$ cat src/rtl/video_src_switch_if.sv
// Bundle of per-source video inputs, the source request and the selected output stream.
// The slave side is the switch; the master side drives sources and observes the output.
interface video_src_switch_if #(
    parameter int NUM_SRC = 4,
    parameter int DATA_W  = 8
);
    localparam int SEL_W = (NUM_SRC > 1) ? $clog2(NUM_SRC) : 1;

    logic [NUM_SRC*3*DATA_W-1:0] src_rgb;
    logic [NUM_SRC-1:0]          src_hsync;
    logic [NUM_SRC-1:0]          src_vsync;
    logic [NUM_SRC-1:0]          src_de;
    logic [SEL_W-1:0]            sel_in;
    logic [3*DATA_W-1:0]         rgb_out;
    logic                        hsync_out;
    logic                        vsync_out;
    logic                        de_out;
    logic [SEL_W-1:0]            active_sel;
    logic                        switch_busy;

    modport slave (
        input  src_rgb, src_hsync, src_vsync, src_de, sel_in,
        output rgb_out, hsync_out, vsync_out, de_out, active_sel, switch_busy
    );

    modport master (
        output src_rgb, src_hsync, src_vsync, src_de, sel_in,
        input  rgb_out, hsync_out, vsync_out, de_out, active_sel, switch_busy
    );
endinterface

$ cat src/rtl/video_src_switch.sv
// N-way video source selector: selection changes take effect on the current source's
// vsync leading edge (or after a timeout), optionally followed by black frames.
module video_src_switch #(
    parameter int NUM_SRC      = 4,
    parameter int DATA_W       = 8,
    parameter bit SYNC_POL     = 1'b1,
    parameter int DEFAULT_SRC  = 0,
    parameter int BLACK_FRAMES = 1,
    parameter int TIMEOUT_CYC  = 2000000
) (
    input  logic               pix_clk,
    input  logic               rst,
    video_src_switch_if.slave  vid
);
    localparam int SEL_W  = (NUM_SRC > 1) ? $clog2(NUM_SRC) : 1;
    localparam int PIX_W  = 3 * DATA_W;
    localparam int TCNT_W = $clog2(TIMEOUT_CYC + 1);
    localparam int BCNT_W = (BLACK_FRAMES > 0) ? $clog2(BLACK_FRAMES + 1) : 1;

    localparam logic [SEL_W:0]    NUM_SRC_L = (SEL_W + 1)'(NUM_SRC);
    localparam logic [SEL_W-1:0]  DEF_SEL   = SEL_W'(DEFAULT_SRC);
    localparam logic [TCNT_W-1:0] TLAST     = TCNT_W'(TIMEOUT_CYC - 1);
    localparam logic [BCNT_W-1:0] BLOAD     = BCNT_W'(BLACK_FRAMES);
    localparam logic              IDLE_SYNC = ~SYNC_POL;

    typedef enum logic [1:0] {RUN, PENDING, BLANK} state_t;

    function automatic logic [TCNT_W-1:0] sat_inc(input logic [TCNT_W-1:0] v);
        return (v == {TCNT_W{1'b1}}) ? v : v + 1'b1;
    endfunction

    state_t              state_q;
    logic [SEL_W-1:0]    active_sel_q;
    logic [SEL_W-1:0]    pend_sel_q;
    logic [TCNT_W-1:0]   tcnt_q;
    logic [BCNT_W-1:0]   bcnt_q;
    logic                busy_q;
    logic [NUM_SRC-1:0]  vs_d_q;
    logic [PIX_W-1:0]    rgb_q;
    logic                hs_q;
    logic                vs_q;
    logic                de_q;

    logic [NUM_SRC-1:0]  lead;
    logic                lead_act;
    logic                sel_ok;
    logic                switch_now;
    logic                blank_end;
    logic                mute_d;
    logic [SEL_W-1:0]    mux_sel;
    logic [PIX_W-1:0]    sel_rgb;

    // Leading edge = transition into the active sync level, whatever the polarity.
    assign lead       = (SYNC_POL ? vid.src_vsync : ~vid.src_vsync) & (SYNC_POL ? ~vs_d_q : vs_d_q);
    assign lead_act   = lead[active_sel_q];
    assign sel_ok     = {1'b0, vid.sel_in} < NUM_SRC_L;
    assign switch_now = (state_q == PENDING) && (lead_act || (tcnt_q == TLAST));
    assign mux_sel    = switch_now ? pend_sel_q : active_sel_q;
    assign sel_rgb    = vid.src_rgb[int'(mux_sel)*PIX_W +: PIX_W];
    assign blank_end  = lead_act && (bcnt_q == BCNT_W'(1));
    // The switch cycle's sample is already the new source, so it is muted too.
    assign mute_d     = (switch_now && (BLACK_FRAMES != 0)) || ((state_q == BLANK) && !blank_end);

    always_ff @(posedge pix_clk) begin
        if (rst) begin
            state_q      <= RUN;
            active_sel_q <= DEF_SEL;
            pend_sel_q   <= DEF_SEL;
            tcnt_q       <= '0;
            bcnt_q       <= '0;
            busy_q       <= 1'b0;
            vs_d_q       <= {NUM_SRC{IDLE_SYNC}};
            rgb_q        <= '0;
            hs_q         <= IDLE_SYNC;
            vs_q         <= IDLE_SYNC;
            de_q         <= 1'b0;
        end else begin
            vs_d_q <= vid.src_vsync;
            rgb_q  <= mute_d ? '0 : sel_rgb;
            hs_q   <= vid.src_hsync[mux_sel];
            vs_q   <= vid.src_vsync[mux_sel];
            de_q   <= vid.src_de[mux_sel];
            case (state_q)
                RUN: begin
                    if (sel_ok && (vid.sel_in != active_sel_q)) begin
                        pend_sel_q <= vid.sel_in;
                        tcnt_q     <= '0;
                        state_q    <= PENDING;
                        busy_q     <= 1'b1;
                    end
                end
                PENDING: begin
                    if (switch_now) begin
                        active_sel_q <= pend_sel_q;
                        if (BLACK_FRAMES > 0) begin
                            bcnt_q  <= BLOAD;
                            state_q <= BLANK;
                        end else begin
                            state_q <= RUN;
                            busy_q  <= 1'b0;
                        end
                    end else begin
                        tcnt_q <= sat_inc(tcnt_q);
                        // Requesting the current source again withdraws the switch.
                        if (sel_ok && (vid.sel_in == active_sel_q)) begin
                            state_q <= RUN;
                            busy_q  <= 1'b0;
                        end else if (sel_ok) begin
                            pend_sel_q <= vid.sel_in;
                        end
                    end
                end
                BLANK: begin
                    if (lead_act) begin
                        bcnt_q <= bcnt_q - 1'b1;
                        if (blank_end) begin
                            state_q <= RUN;
                            busy_q  <= 1'b0;
                        end
                    end
                end
                default: begin
                    state_q <= RUN;
                    busy_q  <= 1'b0;
                end
            endcase
        end
    end

    assign vid.rgb_out     = rgb_q;
    assign vid.hsync_out   = hs_q;
    assign vid.vsync_out   = vs_q;
    assign vid.de_out      = de_q;
    assign vid.active_sel  = active_sel_q;
    assign vid.switch_busy = busy_q;
endmodule

$ cat src/flat_wrapper.sv
// flat-port wrapper written by rule: the top's interface ports become plain ports
module video_src_switch_flat 
#(
    parameter int NUM_SRC      = 4,
    parameter int DATA_W       = 8,
    parameter bit SYNC_POL     = 1'b1,
    parameter int DEFAULT_SRC  = 0,
    parameter int BLACK_FRAMES = 1,
    parameter int TIMEOUT_CYC  = 2000000
)
  (pix_clk, rst, vid_src_rgb, vid_src_hsync, vid_src_vsync, vid_src_de, vid_sel_in, vid_rgb_out, vid_hsync_out, vid_vsync_out, vid_de_out, vid_active_sel, vid_switch_busy);
  video_src_switch_if #(.NUM_SRC(NUM_SRC), .DATA_W(DATA_W)) vid_i ();
  input  logic pix_clk;
  input  logic rst;
  input wire logic [$bits(vid_i.src_rgb)-1:0] vid_src_rgb;
  input wire logic [$bits(vid_i.src_hsync)-1:0] vid_src_hsync;
  input wire logic [$bits(vid_i.src_vsync)-1:0] vid_src_vsync;
  input wire logic [$bits(vid_i.src_de)-1:0] vid_src_de;
  input wire logic [$bits(vid_i.sel_in)-1:0] vid_sel_in;
  output wire logic [$bits(vid_i.rgb_out)-1:0] vid_rgb_out;
  output wire logic [$bits(vid_i.hsync_out)-1:0] vid_hsync_out;
  output wire logic [$bits(vid_i.vsync_out)-1:0] vid_vsync_out;
  output wire logic [$bits(vid_i.de_out)-1:0] vid_de_out;
  output wire logic [$bits(vid_i.active_sel)-1:0] vid_active_sel;
  output wire logic [$bits(vid_i.switch_busy)-1:0] vid_switch_busy;
  assign vid_i.src_rgb = vid_src_rgb;
  assign vid_i.src_hsync = vid_src_hsync;
  assign vid_i.src_vsync = vid_src_vsync;
  assign vid_i.src_de = vid_src_de;
  assign vid_i.sel_in = vid_sel_in;
  assign vid_rgb_out = vid_i.rgb_out;
  assign vid_hsync_out = vid_i.hsync_out;
  assign vid_vsync_out = vid_i.vsync_out;
  assign vid_de_out = vid_i.de_out;
  assign vid_active_sel = vid_i.active_sel;
  assign vid_switch_busy = vid_i.switch_busy;
  video_src_switch #(.NUM_SRC(NUM_SRC), .DATA_W(DATA_W), .SYNC_POL(SYNC_POL), .DEFAULT_SRC(DEFAULT_SRC), .BLACK_FRAMES(BLACK_FRAMES), .TIMEOUT_CYC(TIMEOUT_CYC)) u_core (.pix_clk(pix_clk), .rst(rst), .vid(vid_i));
endmodule
$ cat config.mk
export PLATFORM = ihp-sg13g2
export DESIGN_NAME = video_src_switch_flat
export DESIGN_NICKNAME = d
export VERILOG_FILES = /design/src/rtl/video_src_switch_if.sv /design/src/rtl/video_src_switch.sv /design/src/flat_wrapper.sv
export SDC_FILE = /design/constraint.sdc
export NUM_CORES = 1
export LEC_CHECK = 0
export BUFFER_PORTS_ARGS = -buffer_cell sg13g2_buf_4
export CORE_UTILIZATION = 39
export CTS_CLUSTER_DIAMETER = 30
export DETAILED_ROUTE_END_ITERATION = 6
export PLACE_DENSITY = 0.65
export SLEW_MARGIN = 20
export SYNTH_ARGS = -nofsm -noshare
export SYNTH_HDL_FRONTEND = slang
export SYNTH_SLANG_ARGS = --single-unit
export TNS_END_PERCENT = 30
$ cat constraint.sdc
create_clock -name pix_clk -period 1.6 [get_ports pix_clk]
set_input_delay 0.24 -clock pix_clk [delete_from_list [all_inputs] [get_ports pix_clk]]
set_output_delay 0.24 -clock pix_clk [all_outputs]
set_load 0.05 [all_outputs]
==> results of run 1 <==
[Yosys cell counts, drive strengths merged (2+ instances only)]
cell type,instances
a21o,27
a21oi,51
a221oi,3
and2,65
and3,2
buf,42
dfrbpq,60
inv,14
mux2,27
mux4,4
nand2,9
nand2b,4
nand3,10
nand3b,6
nand4,11
nor2,26
nor2b,60
nor3,8
nor4,5
o21ai,68
xor2,2
[critical path, stage by stage (launching register included)]
cell and delay (ps):
dfrbpq_1 180, nand3_1 120, nor3_2 140, nand4_1 210, a21oi_2 120, mux2_2 210
buf_4 100, buf_8 80, mux2_1 130, a21o_1 120
[how the worst max path moves through the flow]
stage / endpoint / slack, ps / cells after the start / start
after detailed placement: u_core.vid.rgb_out[18] / -10 / 10 / u_core.tcnt_q[0]
after floorplan: u_core.vid.rgb_out[0] / -10 / 11 / u_core.tcnt_q[0]
after CTS: u_core.vid.rgb_out[19] / -4 / 8 / u_core.tcnt_q[0]
after global routing: u_core.tcnt_q[20] / -50 / 10 / u_core.tcnt_q[0]
after global placement: u_core.vid.rgb_out[12] / -8 / 10 / u_core.tcnt_q[4]
final: u_core.vid.rgb_out[5] / 80 / 9 / u_core.tcnt_q[4]
[timing repair]
item,CTS,global route
setup endpoints to repair,13,47
pin swaps,1,12
gates cloned,0,0
gates resized for setup,3,36
setup buffers,0,16
[layer usage]
layer / vias up / track usage, %
Metal3: 119 / 13.5
Metal5: - / 0
Metal4: 2 / 0
Metal2: 1888 / 21.7
Metal1: 2305 / -
[per-stage QoR]
step / cell area (µm²) / setup slack, ps / util [%] / hold slack, ps / power (mW)
finish: 11500 / 77.6 / 60.7 / 108 / 5.17
global route: 11500 / -53.1 / 60.7 / 82.9 / 5.36
CTS: 11100 / -4.32 / 58.9 / 85.0 / 5.19
detailed placement: 10300 / -12.5 / 54.4 / 283 / 2.99
global placement: 10300 / -8.03 / 54.4 / 282 / 2.97
floorplan: 8010 / -11.0 / - / 264 / 2.65
[kinds of logic (layout without fill, tap and decap cells)]
logic type | count (synthesis) | count (layout)
AO/OA/AOI/OAI | 149 | 149
other | 1 | 60
buffers and inverters | 56 | 287
flip-flops | 60 | 60
XOR/XNOR | 2 | 2
multiplexers | 31 | 31
AND/OR/NAND/NOR | 209 | 209
[flip-flops by register name (all words and copies together) (netlist names)]
name and cells:
u_core.state_q 2, u_core.vid.hsync_out 1, u_core.tcnt_q 21, u_core.vid.rgb_out 24, u_core.vid.active_sel 2, u_core.bcnt_q 1
u_core.vs_d_q 4, u_core.vid.switch_busy 1, u_core.vid.vsync_out 1, u_core.vid.de_out 1, u_core.pend_sel_q 2
[cell type report]
class | count | area, µm² | share of cell area, %
Multi-Input combinational cell | 391 | 4110 | 35.8
Timing Repair Buffer | 241 | 3050 | 26.6
Sequential cell | 60 | 2940 | 25.7
Clock buffer | 28 | 829 | 7.23
Tie cell | 60 | 435 | 3.80
Inverter | 14 | 78.0 | 0.681
Clock inverter | 4 | 21.8 | 0.190
[report_power, final]
part	total [mW]	switching, mW	internal [mW]
logic	0.831	0.417	0.414
registers	2.17	0.0277	2.15
clock network	2.17	0.592	1.58
total	5.17	1.04	4.14
==> flow_summary_export.csv, run 1 <==
group,metric,value,unit
status,outcome,"finished with violations",
status,failed_checks,"max-fanout violations",
worst_hold_path,hold_class,"in -> reg",
yosys,yosysUniqueCellTypes,33,
final_layout,instances_no_fill,798,
route,postRouteAntennaNets,0,
yosys,synth_comb_area_leader,"simple AND/OR/NAND/NOR gates",
timing,slew_headroom,92.1,%
timing,fanout_violations,1,
global_route,grt_max_degree,17,
final_layout,n_fill_cell,1033,
yosys,ys_warn_count,1,
route,first_pass_iters,5,
yosys,synth_simple_gate_area_share,25.3,%
floorplan,die_h,174,µm
global_route,grt_pass1_wl,29400,µm
timing,worst-slew-pin-transition,199,ps
clock_network,cts.clk_slew.worst_paths,30,ps
yosys,synthXorXnorAreaFrac,0.384,%
worst_setup_path,rr_startpoint,"u_core.tcnt_q[4]",
timing,final_hold_viol_count,0,
timing,fin_tns_setup,0,ps
timing,fin_worst_skew,7.75,ps
route,vias,4314,
clock_network,clkLatencyLatePin,290,ps
worst_hold_path,whs_path_depth,2,
yosys,muxShareOfSynthArea,8.52,%
timing,fin_crit_sh,95.2,%
floorplan,num_rows,36,
global_route,grt_remaining_overflow,0,
yosys,yosysTopAreaCell,"dfrbpq_1",
clock_network,root_buffer,"buf_8",
route,wl_metal3,8500,µm
timing,grt_setup_unrepaired,"yes",
worst_setup_path,regToRegSetupSlack,80,ps
place,port-buffer-count,141,
timing,drv_slew,0,
place,place_inst,750,
final_layout,layout.cells.most_common,"buf_4",
floorplan,core,0.0189,mm²
worst_setup_path,critPathLaunchType,"flop",
worst_setup_path,reg2regPathDepth,9,
timing,setup-violations-final,0,
yosys,synth_top_area_share,38.9,%
timing,min_period,1520,ps
global_route,antenna_found_initial,0,
yosys,synth_area_leaders,"dfrbpq_1, o21ai_1, and2_1",
global_route,grt_pass1_vias,4322,
floorplan,die_x,174,µm
final_layout,nNetsFinal,897,
final_layout,syn_to_final_growth,51.5,%
clock_network,clk_path_buf_depth,2,
yosys,netlist_area,0.00756,mm²
worst_setup_path,r2r-end,"u_core.vid.rgb_out[5]",
pwr,power_leakage,553,nW
worst_hold_path,holdCritStartpoint,"vid_src_vsync[3]",
route,wl_metal4,501,µm
route,drt-wirelength-per-cell,24.3,µm
floorplan,io-pin-count,142,
worst_hold_path,holdPathEnd,"u_core.vs_d_q[3]",
worst_setup_path,cp_max_fo,4,
floorplan,nWellTaps,0,
worst_setup_path,cp-end-kind,"flop",
final_layout,layout_common_cells,"buf_4, buf_1, o21ai_1",
yosys,ys.flop_type,"dfrbpq_1",
final_layout,num_antenna_cells,0,
route,via_per_inst,5.41,
clock_network,postCtsHoldBufs,0,
yosys,ys_seq_elements,60,
yosys,syn_inst,508,
route,drt_iter0_markers,287,
worst_setup_path,crit_type,"reg -> reg",
timing,max_freq,657,MHz
place,gp_congestion,0.581,
floorplan,dieArea,0.0304,mm²
clock_network,tritoncts,"done",
pwr,power_density,451,mW/mm²
pwr,vdd_drop_max,6040,µV
final_layout,drive_gt1_share,25.8,%
yosys,syn-mean-instance-area,14.9,µm²
global_route,grt_use_total,8.55,%
clock_network,htree_num_levels,4,
flow_run,cap_violations,0,
worst_setup_path,worstPathRequired,1770,ps
place,dp_hpwl,15800,µm
route,wl_metal2,10400,µm
worst_setup_path,arrival,1700,ps
yosys,synth_compound_area_share,19.5,%
clock_network,cts_buffers,17,
route,drc,0,
route,totalWireLength,19400,µm
yosys,yosysSeqAreaShare,38.9,%
route,routed.top_layer,"Metal5",
floorplan,start_util,40.1,%
clock_network,cts_num_sinks,60,
Power figures use the tool's default switching activity.
==> run 2: changes to the inputs <==
- HOLD_SLACK_MARGIN: unset -> 0.15
- PLACE_DENSITY: 0.65 -> 0.73
==> flow_summary_export.csv, run 2 (synthesis gave the netlist of run 1 again) <==
group,metric,value,unit
pwr,p_int,4.13,mW
route,drt-wirelength-per-cell,24.3,µm
pwr,power_switching,1.04,mW
route,drt_iter0_markers,206,
route,wl_metal2,10600,µm
floorplan,die_x,174,µm
floorplan,num_rows,36,
pwr,pwr-share-seq,42.1,%
clock_network,cts.clk_slew.worst_paths,30,ps
floorplan,nWellTaps,0,
final_layout,final_area,0.0113,mm²
worst_setup_path,worstPathRequired,1780,ps
timing,fin_worst_skew,11.4,ps
floorplan,dieArea,0.0304,mm²
pwr,vdd_drop_max,24900,µV
global_route,grt_pass1_wl,29700,µm
pwr,p_clk_share,42.2,%
clock_network,cts_num_sinks,60,
worst_setup_path,critical_path.max_stage_delay,290,ps
clock_network,root_buffer,"buf_8",
place,gp_congestion,0.570,
clock_network,cts_buffers,17,
worst_setup_path,arrival,1790,ps
route,totalWireLength,19200,µm
clock_network,clk_path_buf_depth,2,
worst_setup_path,cp.depth,9,
timing,max_freq,619,MHz
route,wl_metal3,8040,µm
clock_network,tritoncts,"done",
global_route,grt_max_degree,17,
route,postRouteAntennaNets,0,
worst_setup_path,cp_max_fo,8,
pwr,comb_power_share,15.8,%
status,failed_checks,"max-fanout violations, negative setup slack",
final_layout,syn_to_final_growth,49.2,%
status,outcome,"finished with violations",
timing,drv_slew,0,
route,routed.top_layer,"Metal4",
floorplan,io-pin-count,142,
final_layout,n_fill_cell,977,
route,first_pass_iters,4,
place,port-buffer-count,141,
worst_setup_path,cp-end-kind,"flop",
timing,fin_tns_setup,-35.6,ps
final_layout,seqCellArea,0.00295,mm²
timing,setup-violations-final,4,
pwr,power_density,458,mW/mm²
floorplan,start_util,40.1,%
worst_setup_path,slowest_stage,"mux2_2",
timing,finalWorstSetupSlack,-14.7,ps
timing,fanout_violations,1,
route,wl_metal4,537,µm
worst_setup_path,crit_family,"multiplexers",
timing,slew_headroom,91.1,%
floorplan,core,0.0189,mm²
global_route,grt_remaining_overflow,0,
worst_setup_path,critPathLaunchType,"flop",
timing,grt_setup_unrepaired,"yes",
final_layout,drive_gt1_share,25.0,%
pwr,power_leakage,573,nW
route,via_per_inst,5.48,
clock_network,htree_num_levels,4,
worst_setup_path,crit_type,"reg -> reg",
worst_setup_path,reg2regPathDepth,9,
final_layout,largest_reg_flops,24,
place,place_area,0.0101,mm²
route,vias,4315,
worst_hold_path,whs_path_depth,3,
timing,final_hold_viol_count,0,
global_route,grt_use_total,8.57,%
worst_hold_path,hold_class,"in -> reg",
global_route,grt_pass1_vias,4380,
worst_setup_path,path_cells,"nor4_2, nor2b_2, nand4_1, buf_2, a21oi_2, mux2_2, buf_8, mux2_1, a21o_1",
final_layout,layout.cells.most_common,"buf_4",
route,drc,0,
final_layout,multi_input_area,0.00410,mm²
place,dp_hpwl,15500,µm
final_layout,nNetsFinal,887,
timing,fin_crit_sh,101,%
worst_setup_path,path_buf_inv,2,
pwr,switching_share,20.1,%
final_layout,num_antenna_cells,0,
floorplan,die_h,174,µm
timing,worst-slew-pin-transition,224,ps
clock_network,clkLatencyLatePin,300,ps
global_route,antenna_found_initial,0,
final_layout,layout_common_cells,"buf_4, buf_1, o21ai_1",
timing,min_period,1610,ps
flow_run,cap_violations,0,
[run 2: routing by layer]
metal / vias up / track usage (%)
Metal1: 2288 / -
Metal2: 1927 / 22.3
Metal3: 100 / 12.8
Metal4: 0 / 0.298
Metal5: - / 0
[run 2: worst reg2reg max path, delay by kind of cell (launching register included)]
family / cells / stage delay, ps
flops: 1 / 190
mux: 2 / 430
simple gates: 3 / 420
buf+inv: 2 / 250
compound gates: 2 / 220
[run 2: what timing repair did]
| action | CTS | global route |
|---|---|---|
| pin swaps | 5 | 10 |
| setup buffers | 8 | 5 |
| hold buffers | 7 | 0 |
| resized for setup | 9 | 19 |
| hold endpoints to repair | 8 | 0 |
| setup endpoints to repair | 26 | 44 |
[run 2: stage by stage]
stage	util [%]	std cells	setup slack [ps]	hold WS [ps]	power (mW)
floorplan	-	567	-11.0	264	2.65
global placement	53.5	737	-70.9	283	2.95
detailed placement	53.5	737	-84.0	281	2.97
CTS	59.3	784	1.23	226	5.18
global route	59.8	788	-168	215	5.35
finish	59.8	788	-14.7	240	5.17
[run 2: power by group through the flow]
stage	logic, mW	clock network, mW	registers (mW)
2_1_floorplan	0.354	0	2.30
3_3_place_gp	0.762	0	2.19
3_5_place_dp	0.777	0	2.19
4_1_cts	0.796	2.21	2.17
5_1_grt	0.880	2.29	2.18
6_report	0.815	2.18	2.17
[run 2: worst paths after layout]
check / startpoint / endpoint / slack, ps
max reg2reg: u_core.tcnt_q[14] / u_core.vid.rgb_out[23] / -10
min: vid_src_rgb[78] / u_core.vid.rgb_out[6] / 240
max: u_core.tcnt_q[14] / u_core.vid.rgb_out[23] / -10
min reg2reg: u_core.tcnt_q[20] / u_core.tcnt_q[20] / 290
[run 2: final cells by class]
cell class,instances,share of cell area [%]
multi-input cells,391,36.4
flip-flops and latches,60,26.1
repair buffers,231,25.5
clock buffers,28,7.34
tie cells,60,3.86
inverters,14,0.675
clock inverters,4,0.193
==> run 3: changes to the inputs <==
- ABC_AREA: unset -> 1
- PLACE_DENSITY: 0.73 -> unset
- PLACE_DENSITY_LB_ADDON: unset -> 0.12
==> flow_summary_export.csv, run 3 <==
group,metric,value,unit
route,vias,4226,
route,drt-wirelength-per-cell,21.4,µm
worst_hold_path,hold_class,"in -> reg",
final_layout,final_area,0.0114,mm²
worst_setup_path,worstPathRequired,1800,ps
timing,finalWorstSetupSlack,-297,ps
route,drt_iter0_markers,171,
worst_setup_path,regToRegSetupSlack,-300,ps
final_layout,num_antenna_cells,0,
pwr,comb_power_share,42.7,%
worst_setup_path,r2r-end,"u_core.tcnt_q[18]",
yosys,yosysTopAreaCell,"dfrbpq_1",
floorplan,nWellTaps,0,
route,first_pass_iters,4,
timing,drv_slew,0,
global_route,grt_max_degree,17,
timing,min_period,1900,ps
clock_network,root_buffer,"buf_4",
final_layout,drive_gt1_share,32.4,%
worst_setup_path,critical_path.max_stage_delay,190,ps
yosys,ys_seq_elements,60,
floorplan,core,0.0177,mm²
yosys,syn_inst,518,
worst_hold_path,holdPathEnd,"u_core.vid.rgb_out[14]",
status,failed_checks,"max-fanout violations, negative setup slack",
place,dp_hpwl,14600,µm
timing,slew_headroom,87.9,%
floorplan,start_util,39.8,%
yosys,netlist_area,0.00705,mm²
final_layout,layout.cells.most_common,"buf_4",
global_route,antenna_found_initial,0,
timing,fin_worst_skew,5.59,ps
worst_setup_path,critPathLaunchType,"flop",
worst_setup_path,crit_type,"reg -> reg",
timing,fanout_violations,1,
yosys,synth_area_leaders,"dfrbpq_1, nand2b_1, nand3_1",
yosys,syn-mean-instance-area,13.6,µm²
clock_network,htree_num_levels,4,
yosys,ys.flop_type,"dfrbpq_1",
worst_setup_path,reg2regPathDepth,16,
route,via_per_inst,4.91,
global_route,grt_pass1_wl,28500,µm
timing,fin_crit_sh,119,%
yosys,yosysSeqAreaShare,41.7,%
place,dp_slack,-304,ps
worst_setup_path,arrival,2100,ps
worst_setup_path,cp-end-kind,"flop",
pwr,power_density,583,mW/mm²
clock_network,cts_buffers,17,
worst_setup_path,path_buf_inv,4,
worst_setup_path,crit_family,"simple AND/OR/NAND/NOR gates",
worst_setup_path,slowest_stage,"dfrbpq_2",
floorplan,io-pin-count,142,
final_layout,n_fill_cell,923,
clock_network,clkLatencyLatePin,330,ps
worst_hold_path,whs_path_depth,4,
timing,grt_setup_unrepaired,"yes",
final_layout,largest_reg_flops,24,
timing,setup-violations-final,49,
final_layout,seqCellArea,0.00294,mm²
status,outcome,"finished with violations",
clock_network,cts_num_sinks,60,
route,totalWireLength,18400,µm
worst_setup_path,path_cells,"nand2_2, nor3_2, nand4_1, buf_2, nor3_2, nand4_1, nor3_2, nand3_1, nor3_2, buf_1, buf_1, buf_1, nor2_1, nor3_1, nand2_2, a21oi_1",
floorplan,die_x,169,µm
global_route,grt_pass1_vias,4435,
pwr,switching_share,30.2,%
final_layout,nNetsFinal,971,
final_layout,layout_common_cells,"buf_4, nand2b_1, buf_1",
yosys,yosysMostFrequentCell,"nand2b_1",
pwr,p_clk_share,18.1,%
yosys,synth_top_area_share,41.7,%
clock_network,tritoncts,"done",
floorplan,die_h,169,µm
final_layout,multi_input_area,0.00356,mm²
yosys,ys_warn_count,1,
yosys,yosysUniqueCellTypes,26,
timing,worst-slew-pin-transition,304,ps
flow_run,cap_violations,0,
clock_network,clk_path_buf_depth,2,
place,place_area,0.0101,mm²
final_layout,fin_util,64.5,%
route,postRouteAntennaNets,0,
global_route,grt_use_total,8.81,%
clock_network,cts.clk_slew.worst_paths,30,ps
timing,final_hold_viol_count,0,
place,gp_congestion,0.621,
pwr,vdd_drop_max,15500,µV
pwr,power_switching,2.01,mW
worst_hold_path,holdCritStartpoint,"vid_src_rgb[38]",
pwr,p_int,4.65,mW
final_layout,syn_to_final_growth,62.1,%
floorplan,num_rows,35,
place,port-buffer-count,141,
worst_setup_path,cp_max_fo,2,
worst_setup_path,rr_startpoint,"u_core.tcnt_q[1]",
yosys,netlist_top_cells_count,"nand2b_1, nand3_1, dfrbpq_1",
global_route,grt_remaining_overflow,0,
worst_setup_path,crit_path_frequent_cell,"nor3_2",
pwr,pwr-share-seq,39.2,%
timing,max_freq,527,MHz
pwr,power_leakage,488,nW
route,drc,0,
floorplan,dieArea,0.0287,mm²
## run 3: cell count changes after synthesis, moves of 20 or more
cell,delta
nand3_1,+64
mux2_1,-26
inv_1,+29
o21ai_1,-60
and2_1,-64
nor2b_1,-60
nor2_2,+20
nand2_2,+23
nand2_1,+42
nand2b_1,+104
a21o_1,-25
## run 3: timing repair
item	in CTS	in global routing
hold buffers	8	14
setup buffers	21	7
gates resized for setup	44	25
pin swaps	10	10
gates cloned	0	0
endpoints found under the hold margin	8	12
endpoints found under the setup margin	49	52
## run 3: cells by family after synthesis
kind of cell | Yosys count | share of synthesized area [%]
and+or+nand+nor | 325 | 41.8
buffers and inverters | 75 | 8.85
DFF | 60 | 41.7
AOI/OAI and AO/OA | 55 | 7.18
xor gates and xnor gates | 2 | 0.412
other | 1 | 0.103
## run 3: how the worst max path moves through the flow
| stage | from | end | slack, ps | depth (start not counted) |
|---|---|---|---|---|
| 3_3_place_gp | u_core.tcnt_q[1] | u_core.vid.rgb_out[15] | -230 | 15 |
| 3_5_place_dp | u_core.tcnt_q[1] | u_core.tcnt_q[19] | -300 | 16 |
| 2_1_floorplan | u_core.tcnt_q[0] | u_core.tcnt_q[14] | -240 | 16 |
| 5_1_grt | u_core.tcnt_q[1] | u_core.tcnt_q[3] | -450 | 17 |
| 4_1_cts | u_core.tcnt_q[1] | u_core.tcnt_q[5] | -260 | 17 |
| 6_report | u_core.tcnt_q[1] | u_core.tcnt_q[18] | -300 | 16 |
## run 3: routing by layer
metal / routed length [µm] / global-route usage (%) / vias up / part of all wire, %
Metal4: 280 / 0.0796 / 0 / 1.5
Metal3: 8410 / 14.7 / 65 / 46
Metal5: 0 / 0 / - / 0
Metal1: - / - / 2331 / -
Metal2: 9750 / 21.2 / 1830 / 53
## run 3: cell type report
cell class / instances / area share [%]
Timing Repair Buffer: 294 / 33.5
Multi-Input combinational cell: 382 / 31.1
Tie cell: 60 / 3.81
Inverter: 44 / 2.22
Sequential cell: 60 / 25.8
Clock buffer: 17 / 3.43
Clock inverter: 4 / 0.191
## run 3: worst min-delay path, cell delays in order
cell	delay, ps
buf_4	60
nand2b_1	70
nand3_1	40
a21oi_1	50
## run 3: power by group through the flow
| stage | registers [mW] | logic, mW | clock network [mW] |
|---|---|---|---|
| floorplan | 2.97 | 1.23 | 0 |
| global placement | 2.63 | 2.37 | 0 |
| detailed placement | 2.64 | 2.41 | 0 |
| CTS | 2.62 | 2.71 | 1.25 |
| global route | 2.64 | 3.08 | 1.32 |
| finish | 2.61 | 2.84 | 1.21 |
## run 3: through the flow
stage	std cells	TNS [ps]	power [mW]	hold slack, ps
floorplan	577	-9120	4.20	267
global placement	791	-7840	5.00	283
detailed placement	791	-11820	5.05	291
CTS	841	-8780	6.57	151
global route	861	-19090	7.04	150
finish	861	-11140	6.66	167
